## src/rtl/tdm_mux_rr.sv

```systemverilog
// N-channel TDM word mux with direct-select and round-robin scan modes.
// Registered output stage with a valid/ready handshake toward one consumer.
//
// state | meaning
// EMPTY | no word held, y_valid=0
// FULL  | word held in y/y_ch/y_last, waiting for y_ready
module tdm_mux_rr #(
  parameter int N  = 4,
  parameter int W  = 8,
  parameter int SW = 2
) (
  input  logic            clk,
  input  logic            rst,
  input  logic            e,
  input  logic            mode,
  input  logic [SW-1:0]   s,
  input  logic [N-1:0]    mask,
  input  logic [N*W-1:0]  d,
  output logic [W-1:0]    y,
  output logic [SW-1:0]   y_ch,
  output logic            y_last,
  output logic            y_valid,
  input  logic            y_ready
);

  typedef enum logic {EMPTY = 1'b0, FULL = 1'b1} state_t;

  state_t          state, state_nxt;
  logic [SW-1:0]   ptr, ptr_nxt;
  logic [W-1:0]    y_nxt;
  logic [SW-1:0]   ch_nxt;
  logic            last_nxt;
  logic            free;
  logic            s_legal;
  logic [W-1:0]    sel_data;
  logic [W-1:0]    scan_data;
  logic [SW-1:0]   scan_ch;
  logic            scan_hit;
  logic [SW-1:0]   top_ch;

  assign free    = (state == EMPTY) | y_ready;
  assign s_legal = int'(s) < N;
  assign y_valid = (state == FULL);

  always_comb begin
    sel_data = '0;
    for (int i = 0; i < N; i++) begin
      if (s == SW'(i)) sel_data = d[i*W +: W];
    end
  end

  // Walk downward so the candidate closest to ptr is the one that survives.
  always_comb begin
    scan_hit = 1'b0;
    scan_ch  = '0;
    for (int k = N - 1; k >= 0; k--) begin
      int idx;
      idx = int'(ptr) + k;
      if (idx >= N) idx = idx - N;
      if (mask[idx]) begin
        scan_hit = 1'b1;
        scan_ch  = SW'(idx);
      end
    end
  end

  always_comb begin
    scan_data = '0;
    for (int i = 0; i < N; i++) begin
      if (scan_ch == SW'(i)) scan_data = d[i*W +: W];
    end
  end

  always_comb begin
    top_ch = '0;
    for (int i = 0; i < N; i++) begin
      if (mask[i]) top_ch = SW'(i);
    end
  end

  always_comb begin
    state_nxt = state;
    y_nxt     = y;
    ch_nxt    = y_ch;
    last_nxt  = y_last;
    ptr_nxt   = ptr;
    if (free) begin
      state_nxt = EMPTY;
      y_nxt     = '0;
      ch_nxt    = '0;
      last_nxt  = 1'b0;
      if (e) begin
        if (!mode) begin
          if (s_legal) begin
            state_nxt = FULL;
            y_nxt     = sel_data;
            ch_nxt    = s;
          end
        end else if (scan_hit) begin
          state_nxt = FULL;
          y_nxt     = scan_data;
          ch_nxt    = scan_ch;
          last_nxt  = (scan_ch == top_ch);
          ptr_nxt   = (int'(scan_ch) == N - 1) ? '0 : scan_ch + 1'b1;
        end
      end
    end
  end

  always_ff @(posedge clk) begin
    if (rst) begin
      state  <= EMPTY;
      y      <= '0;
      y_ch   <= '0;
      y_last <= 1'b0;
      ptr    <= '0;
    end else begin
      state  <= state_nxt;
      y      <= y_nxt;
      y_ch   <= ch_nxt;
      y_last <= last_nxt;
      ptr    <= ptr_nxt;
    end
  end

endmodule

```

## config.mk

```make
export PLATFORM = asap7
export DESIGN_NAME = tdm_mux_rr
export DESIGN_NICKNAME = d
export VERILOG_FILES = /design/src/rtl/tdm_mux_rr.sv
export SDC_FILE = /design/constraint.sdc
export NUM_CORES = 1
export LEC_CHECK = 0
export ABC_AREA = 1
export BUFFER_PORTS_ARGS = -buffer_cell BUFx2_ASAP7_75t_R
export CORE_AREA = 1 1 7.7 7.9
export CORNER = BC
export CTS_BUF_LIST = BUFx4_ASAP7_75t_R BUFx8_ASAP7_75t_R
export CTS_CLUSTER_DIAMETER = 5
export DETAILED_ROUTE_END_ITERATION = 6
export DIE_AREA = 0 0 8.7 8.9
export HOLD_SLACK_MARGIN = 10.0
export PLACE_DENSITY = 0.87
export SLEW_MARGIN = 20
export SYNTH_ARGS = -nofsm -noshare
export SYNTH_HDL_FRONTEND = slang
export SYNTH_SLANG_ARGS = --single-unit
```

## constraint.sdc

```tcl
# times in ps, capacitances in fF
create_clock -name clk -period 460 [get_ports clk]
set_clock_uncertainty 15 [all_clocks]
set_input_delay 23 -clock clk [delete_from_list [all_inputs] [get_ports clk]]
set_output_delay 23 -clock clk [all_outputs]
set_load 1 [all_outputs]
```

==> results of run 1 <==
## cells in the final DEF, fill, tap and decap left out, types with 2 or more instances in the layout
cell type,count
AND2x2,5
AO21x1,5
AO22x1,14
AOI21x1,31
AOI22x1,2
BUFx2,75
BUFx4,3
DFFHQNx1,14
INVx1,37
INVx2,3
NAND2x1,37
NAND2x2,4
NOR2x1,39
OA211x2,2
OA21x2,12
OAI21x1,22
## layer usage
metal | up-vias | GRT usage (%) | share of wire, %
M5 | 0 | 3.231 | 5.9
M7 | - | 0 | 0
M6 | 0 | 0 | 0
M1 | 924 | - | -
M3 | 126 | 18.69 | 47
M2 | 1092 | 19.57 | 37
M4 | 32 | 2.167 | 9.5
## critical path, cell delays in order, from the launching register on
cell and delay (ps):
DFFHQNx1 70, INVx2 33, NAND2x1 18, NAND2x2 13, NOR2x1 13, NOR2x1 10
NAND2x1 8, AOI21x1 37, INVx2 32, NAND2x2 34, OAI21x1 12, AOI21x1 12
BUFx2 15, OAI21x1 7, AOI21x1 10
## layout make-up
| cell class | instances | area, um^2 | area share [%] |
|---|---|---|---|
| Clock buffer | 4 | 0.4811 | 1.508 |
| Inverter | 40 | 1.793 | 5.622 |
| Multi-Input combinational cell | 178 | 18.62 | 58.36 |
| Sequential cell | 14 | 4.082 | 12.80 |
| Tap cell | 50 | 1.458 | 4.570 |
| Timing Repair Buffer | 75 | 5.468 | 17.14 |
## power breakdown
| part | internal [mW] | total, mW | switching, mW |
|---|---|---|---|
| clock network | 0.0253 | 0.0411 | 0.0157 |
| registers | 0.0512 | 0.0543 | 0.00307 |
| logic | 0.0508 | 0.132 | 0.0810 |
## synthesized netlist by cell type
library cell | n | area, um^2
NOR2x1 | 39 | 3.412
INVx1 | 37 | 1.618
NAND2x1 | 37 | 3.237
AOI21x1 | 31 | 3.616
OAI21x1 | 22 | 2.566
AO22x1 | 14 | 1.837
DFFHQNx1 | 14 | 4.082
OA21x2 | 12 | 1.225
AND2x2 | 5 | 0.4374
AO21x1 | 5 | 0.4374
BUFx6f | 4 | 0.5832
NAND2x2 | 4 | 0.5832
INVx2 | 3 | 0.1750
AOI22x1 | 2 | 0.2916
BUFx2 | 2 | 0.1458
OA211x2 | 2 | 0.2333
AND4x1 | 1 | 0.1021
AO221x2 | 1 | 0.1604
BUFx16f | 1 | 0.3208
OA22x2 | 1 | 0.1458
XNOR2x2 | 1 | 0.1604
XOR2x1 | 1 | 0.1750
## path summary, 6_finish.rpt
kind	endpoint	slack [ps]	startpoint	cells past startpoint
min	y_last	11	mask[3]	4
max	y[5]	103	ptr[0]	14
max reg2reg	y[5]	103	ptr[0]	14
min reg2reg	y[5]	34	y[5]	3
## through the flow
step | util, % | setup WS (ps) | hold WS [ps] | area (um^2) | power (mW)
after floorplan | - | 204.8 | 2.734 | 25.54 | 0.1617
after global placement | 66.67 | 123.4 | 32.34 | 29.89 | 0.1785
after detailed placement | 66.67 | 118.0 | 32.05 | 29.89 | 0.1800
after CTS | 71.15 | 104.5 | 10.24 | 31.90 | 0.2265
after global routing | 71.15 | 89.20 | 11.46 | 31.90 | 0.2344
final | 71.15 | 102.6 | 10.68 | 31.90 | 0.2272
## registers in the layout (all words and copies together) (netlist names)
signal / flops
ptr: 2
y: 8
y_ch: 2
y_last: 1
y_valid: 1
## kinds of logic (layout without fill, tap and decap cells)
kind of cell,count (synthesis),count (layout)
buf+inv,47,119
xor+xnor,2,2
compound gates,90,90
simple gates,86,86
flops,14,14
==> impl_metrics.csv, run 1 <==
group,metric,value,unit
logic_synthesis,yosysWarnings,1,
clocking,cts_sinks,14,
detailed_routing,drc,0,
finish,fin_nets,355,
logic_synthesis,synth_nets,282,
die,die_h,8.900,um
hold_path,hold_class,"input pin to flop",
setup_path,worstSetupEndpointType,"flop",
clocking,clockBufferDepth,2,
sta,rsz0062_at_grt,"false",
placed_design,place.gp.congestion,0.5386,
sta,relSlewSlack,71.54,%
power,peakVddDrop,1.643,mV
sta,drv_slew,0,
finish,num_antenna_cells,0,
grt,grt_remaining_overflow,0,
clocking,cts_post_setup_buffers_inserted,0,
finish,n_fill_cell,246,
sta,fin_crit,357.4,ps
die,dieArea,77.43,um^2
setup_path,required,471,ps
logic_synthesis,ys_seq_area_share,15.98,%
logic_synthesis,synth.distinct_cells,22,
detailed_routing,routed_wl,545,um
logic_synthesis,synth_comb_area_leader,"compound AO/OA/AOI/OAI gates",
setup_path,critPathArrivalTime,368,ps
die,num_rows,25,
die,io_pins,55,
grt,grt_max_degree,13,
clocking,clkTransAtPathRegs,14,ps
placed_design,dp.cells,336,
die,initial_core_util,56.97,%
detailed_routing,dr.pass1.iters,3,
detailed_routing,dr_wl_m4,52,um
finish,fin_cells,361,
outcome,outcome,"completed",
grt,grt_pass1_vias,2168,
run,drv_cap,0,
finish,drive_gt1_share,34.73,%
grt,grt_pass1_wl,916,um
power,leakage,17.71,nW
logic_synthesis,syn_area,25.54,um^2
finish,area_growth,24.89,%
sta,setup_viol_count_final,0,
detailed_routing,num_vias,2174,
clocking,h-tree-depth,1,
sta,fin_crit_sh,77.69,%
power,power_density,7122,nW/um^2
detailed_routing,drtIter0Drc,52,
detailed_routing,ant_nets,0,
detailed_routing,avgViaCountPerCell,6.022,
sta,hold_viol_final,0,
sta,tns,0,ps
clocking,insertion_delay,37,ps
logic_synthesis,synth_xor_area_share,1.313,%
clocking,cts_tree,"done",
logic_synthesis,avgSynthCellArea,0.1069,um^2
logic_synthesis,netlist_instances,239,
setup_path,path_max_fanout,11,
placed_design,hpwl,442.1,um
logic_synthesis,synthAdderAreaFrac,0,%
logic_synthesis,ys_seq_elements,14,
sta,tightest_slew,91.06,ps
sta,fmax,2798,MHz
detailed_routing,wl_m2,201,um
setup_path,start_kind,"flop",
clocking,postCtsHoldBufs,21,
setup_path,path_class,"flop to flop",
grt,grtUsageTotal,9.062,%
logic_synthesis,synthSimpleGateAreaFrac,30.42,%
clocking,cts_buffers,3,
clocking,postCtsResizedCells,0,
logic_synthesis,synth_compound_area_share,41.15,%
detailed_routing,wl_m3,258,um
placed_design,portBuffers,54,
die,core,44.83,um^2
die,fp.dieW,8.700,um
detailed_routing,wl_per_cell,1.510,um
clocking,cts-root-buf,"BUFx4",
No activity file was read; power rests on OpenSTA's default activity.
==> inputs of run 2 (changes only) <==
Settings changed: ABC_AREA 1 to 0, CORE_AREA 1 1 7.7 7.9 to 1 1 8.1 8.3, DIE_AREA 0 0 8.7 8.9 to 0 0 9.1 9.3, PLACE_DENSITY 0.87 to 0.77.
Clock period 460 ps to 314 ps, I/O delays scaled along.
==> impl_metrics.csv, run 2 <==
group,metric,value,unit
detailed_routing,dr.pass1.iters,4,
sta,relSlewSlack,66.35,%
die,io_pins,55,
setup_path,endpoint,"y[5]",
setup_path,reg2reg_from,"ptr[1]",
logic_synthesis,synth_top_cell_by_area,"OA211x2",
finish,fin_nets,315,
power,leakage,16.00,nW
logic_synthesis,synth.distinct_cells,25,
clocking,cts_post_setup_buffers_inserted,0,
clocking,clockBufferDepth,2,
grt,grt_remaining_overflow,0,
clocking,clkTransAtPathRegs,15,ps
finish,area_growth,23.80,%
outcome,outcome,"completed",
detailed_routing,drc,0,
finish,largest_register_ffs,8,
finish,layout_common_cells,"BUFx2 (73), INVx1 (46), OA211x2 (43)",
grt,grtUsageTotal,8.486,%
clocking,cts_tree,"done",
sta,hold_viol_final,0,
clocking,cts_sinks,14,
setup_path,required,329,ps
setup_path,path_class,"flop to flop",
detailed_routing,routed_wl,572,um
logic_synthesis,syn_area,23.46,um^2
run,drv_cap,0,
sta,setup_viol_count_final,0,
setup_path,r2r_cells,5,
logic_synthesis,ys_seq_elements,14,
placed_design,dp.cells,300,
logic_synthesis,async_flop_share,0,%
sta,drv_slew,0,
clocking,h-tree-depth,1,
logic_synthesis,avgSynthCellArea,0.1112,um^2
detailed_routing,drtIter0Drc,60,
power,power_density,8641,nW/um^2
setup_path,critPathArrivalTime,263,ps
sta,tightest_slew,107.7,ps
placed_design,portBuffers,54,
die,dieArea,84.63,um^2
logic_synthesis,ys_seq_area_share,17.40,%
die,initial_core_util,47.24,%
logic_synthesis,netlist_instances,211,
finish,largest_register,"y",
grt,grt_pass1_wl,922,um
detailed_routing,ant_nets,0,
hold_path,hold_class,"input pin to flop",
grt,grt_pass1_vias,2141,
setup_path,startpoint,"ptr[1]",
detailed_routing,num_vias,2215,
logic_synthesis,synthTopCellsByCount,"INVx1 (46), OA211x2 (43), NAND2x1 (20), DFFHQNx1 (14), BUFx2 (11)",
placed_design,place.gp.congestion,0.5017,
setup_path,ff2ff_setup_slack,66,ps
setup_path,worstSetupEndpointType,"flop",
clocking,postCtsResizedCells,0,
placed_design,hpwl,428.5,um
logic_synthesis,netlist.area_leader.share,21.38,%
die,num_rows,26,
setup_path,start_kind,"flop",
logic_synthesis,synth_ff_type,"DFFHQNx1",
sta,fin_crit,247.9,ps
clocking,cts-root-buf,"BUFx4",
power,peakVddDrop,2.331,mV
finish,drive_gt1_share,58.67,%
sta,rsz0062_at_grt,"false",
sta,fin_crit_sh,78.96,%
logic_synthesis,synth_nets,254,
setup_path,reg2reg_to,"y[5]",
detailed_routing,wl_per_cell,1.771,um
finish,layout_commonest_cell,"BUFx2",
logic_synthesis,yosysWarnings,1,
die,core,49.66,um^2
grt,grt_max_degree,34,
finish,largestRegisters,"y: 8 flops, ptr: 2 flops, y_ch: 2 flops",
die,fp.dieW,9.100,um
detailed_routing,avgViaCountPerCell,6.858,
sta,fmax,4033,MHz
logic_synthesis,synth_most_common_cell,"INVx1",
clocking,cts_buffers,3,
logic_synthesis,synth_area_leaders,"OA211x2 (21%), DFFHQNx1 (17%), INVx1 (8.6%)",
setup_path,path_max_fanout,11,
finish,num_antenna_cells,0,
die,die_h,9.300,um
finish,fin_cells,323,
sta,tns,0,ps
clocking,insertion_delay,38,ps
[run 2: changes by cell type after synthesis, moves of 4 or more]
cell,change
INVx1,+9
AO22x1,-14
AOI21x1,-30
BUFx2,+9
NOR2x1,-37
OA33x2,+9
OA211x2,+41
NAND2x1,-17
AO211x2,+8
AO32x1,+4
OAI21x1,-12
[run 2: worst min-delay path by stage]
stage | slack [ps] | cells past startpoint | endpoint | startpoint
floorplan | -5 | 1 | y_valid | rst
global placement | 14 | 2 | y_valid | rst
detailed placement | 14 | 2 | y_valid | rst
CTS | 13 | 6 | y_valid | e
global route | 15 | 4 | y[4] | mode
finish | 14 | 4 | y[3] | mode
[run 2: per-layer routing]
metal	track usage [%]	routed length (um)	vias up	share of wire, %
M7	0	0	-	0
M6	0	0	0	0
M5	3.403	29	0	5.1
M4	2.163	71	31	12
M3	17.28	282	177	49
M2	18.24	189	1126	33
M1	-	-	881	-
[run 2: per-stage QoR]
step / power [mW] / util [%] / hold slack (ps) / area (um^2) / worst slack [ps]
final: 0.2510 / 58.49 / 14.00 / 29.04 / 66.07
after detailed placement: 0.1856 / 54.73 / 14.33 / 27.18 / 64.72
after global placement: 0.1849 / 54.73 / 14.43 / 27.18 / 68.62
after CTS: 0.2500 / 58.49 / 13.11 / 29.04 / 69.07
after floorplan: 0.1666 / - / -4.566 / 23.46 / 100.2
after global routing: 0.2568 / 58.49 / 14.95 / 29.04 / 57.18
[run 2: timing repair]
action | 4_1_cts | 5_1_grt
hold buffers | 19 | 0
endpoints found under the setup margin | 0 | 0
hold endpoints to repair | 14 | 0
[run 2: kinds of logic (layout without fill, tap and decap cells)]
family	count (synthesis)	after routing	synth area share, %
compound gates	96	96	51.83
buf+inv	63	123	15.97
flops	14	14	17.40
simple gates	38	38	14.79
[run 2: layout make-up]
| type | count | area [um^2] |
|---|---|---|
| repair buffers | 73 | 5.322 |
| well taps | 52 | 1.516 |
| inverters | 46 | 2.012 |
| fillers | 282 | 20.62 |
| clock buffers | 4 | 0.4811 |
| flip-flops and latches | 14 | 4.082 |
| multi-input cells | 134 | 15.63 |
[run 2: critical path: stages (launching register included)]
cell	delay [ps]
DFFHQNx1	63
NAND2x1	41
OAI21x1	44
NAND2x2	30
OA211x2	25
OA211x2	19
[run 2: report_power, final]
| group | internal (mW) | switching, mW |
|---|---|---|
| registers | 0.0729 | 0.00606 |
| clock network | 0.0371 | 0.0245 |
| logic | 0.0600 | 0.0504 |
| total | 0.170 | 0.0809 |
==> inputs of run 3 (changes only) <==
Settings changed: ABC_AREA 0 to 1, CORE_AREA 1 1 8.1 8.3 to 1 1 8 8.2, DIE_AREA 0 0 9.1 9.3 to 0 0 9 9.2, PLACE_DENSITY 0.77 to 0.81.
Clock period 314 ps to 230 ps, I/O delays scaled along.
==> impl_metrics.csv, run 3 (synthesis gave the netlist of run 1 again) <==
group,metric,value,unit
sta,tns,-312.0,ps
die,dieArea,82.80,um^2
detailed_routing,dr.pass1.iters,2,
finish,layout_common_cells,"BUFx2 (115), NOR2x1 (38), INVx1 (37)",
clocking,clkTransAtPathRegs,14,ps
detailed_routing,ant_nets,0,
finish,fin_nets,423,
placed_design,placed_cell_area,32.03,um^2
finish,num_antenna_cells,0,
detailed_routing,wl_per_cell,1.684,um
grt,grtUsageTotal,10.76,%
die,io_pins,55,
die,core,48.90,um^2
finish,fin_area,38.32,um^2
setup_path,worstSetupEndpointType,"flop",
setup_path,crit_family,"simple AND/OR/NAND/NOR gates",
finish,largest_register_ffs,8,
sta,fin_ws,-32.83,ps
clocking,cts_tree,"done",
sta,relSlewSlack,72.42,%
clocking,insertion_delay,37,ps
setup_path,worst_path_most_repeated_cell,"NAND2x1",
finish,area_growth,50.00,%
detailed_routing,wl_m2,238,um
sta,setup_viol_count_final,12,
placed_design,hpwl,480.8,um
placed_design,portBuffers,54,
finish,layout_commonest_cell,"BUFx2",
placed_design,place.gp.congestion,0.5106,
clocking,cts_sinks,14,
setup_path,slowest_stage,"DFFHQNx1",
sta,fin_crit,262.8,ps
clocking,h-tree-depth,1,
grt,grt_remaining_overflow,0,
detailed_routing,routed_wl,726,um
setup_path,max_stage_delay,42,ps
power,power_density,13660,nW/um^2
detailed_routing,drtIter0Drc,60,
run,drv_cap,0,
setup_path,crit_chain,"BUFx6f > XOR2x1 > NOR2x1 > NAND2x1 > NAND2x1 > AOI21x1 > INVx3 > NAND2x1 > OAI21x1 > NOR2x1 > OAI21x1 > AOI21x1",
sta,rsz0062_at_grt,"true",
grt,grt_max_degree,13,
die,num_rows,26,
setup_path,ff2ff_setup_slack,-33,ps
detailed_routing,wl_m3,356,um
clocking,clockBufferDepth,2,
sta,fin_crit_sh,114.3,%
grt,grt_pass1_wl,1.166,mm
clocking,cts-root-buf,"BUFx4",
power,leakage,23.11,nW
outcome,outcome,"complete, but fails checks",
grt,grt_pass1_vias,2579,
finish,largestRegisters,"y: 8 flops, ptr: 2 flops, y_ch: 2 flops",
detailed_routing,dr_wl_m4,89,um
setup_path,crit_buf_inv,2,
finish,largest_register,"y",
clocking,cts_buffers,3,
die,die_h,9.200,um
setup_path,critPathArrivalTime,274,ps
setup_path,required,241,ps
sta,tightest_slew,88.24,ps
hold_path,hold_class,"input pin to flop",
die,initial_core_util,52.24,%
sta,drv_slew,0,
setup_path,path_max_fanout,9,
detailed_routing,num_vias,2724,
detailed_routing,drc,0,
setup_path,path_class,"flop to flop",
finish,n_fill_cell,204,
placed_design,pre_cts_ws,-33.17,ps
sta,fmax,3805,MHz
die,fp.dieW,9,um
power,peakVddDrop,3.890,mV
outcome,violations,"setup timing",
detailed_routing,avgViaCountPerCell,6.320,
finish,drive_gt1_share,48.55,%
sta,hold_viol_final,0,
power,power,0.5236,mW
setup_path,start_kind,"flop",
==> run 3: per-layer routing <==
| layer | track usage [%] | up-vias | share of wire, % |
|---|---|---|---|
| M7 | 0 | - | 0 |
| M6 | 0 | 0 | 0 |
| M5 | 4.116 | 0 | 5.6 |
| M4 | 2.551 | 54 | 12 |
| M3 | 21.89 | 224 | 49 |
| M2 | 23.55 | 1384 | 33 |
| M1 | - | 1062 | - |
==> run 3: stage by stage <==
step                cells  hold slack (ps)  util (%)
floorplan             239           -8.766         -
global placement      359            20.95     65.50
detailed placement    359            20.99     65.50
CTS                   431            14.13     78.21
global route          431            10.56     78.35
finish                431            9.513     78.35
==> run 3: worst paths after layout <==
kind | start | to | depth (start not counted)
worst max-delay path | ptr[0] | y[6] | 12
worst min-delay path | e | y_valid | 5
worst max register to register | ptr[0] | y[6] | 12
worst min register to register | y[1] | y[1] | 3
==> run 3: final cells by class <==
cell class	instances	area, um^2	area share (%)
inverters	40	1.852	4.833
repair buffers	141	11.01	28.73
multi-input cells	180	19.38	50.57
flip-flops and latches	14	4.082	10.65
well taps	52	1.516	3.957
clock buffers	4	0.4811	1.256
==> run 3: report_power, final <==
| group | switching [mW] | internal, mW |
|---|---|---|
| sequential | 0.00279 | 0.102 |
| clock | 0.0318 | 0.0506 |
| combinational | 0.191 | 0.145 |
| total | 0.225 | 0.298 |
==> run 3: what timing repair did <==
item                       in CTS  in global routing
gates cloned                    2                  1
setup endpoints to repair      11                 13
pin swaps                      14                  3
gates resized for setup        14                  2
setup buffers                   4                  1
hold endpoints to repair       13                  0
hold buffers                   62                  0
==> run 3: worst min-delay path, cell delays in order <==
cell and delay, ps:
BUFx2 11, BUFx2 13, BUFx2 12, OA21x2 11
OA21x2 16
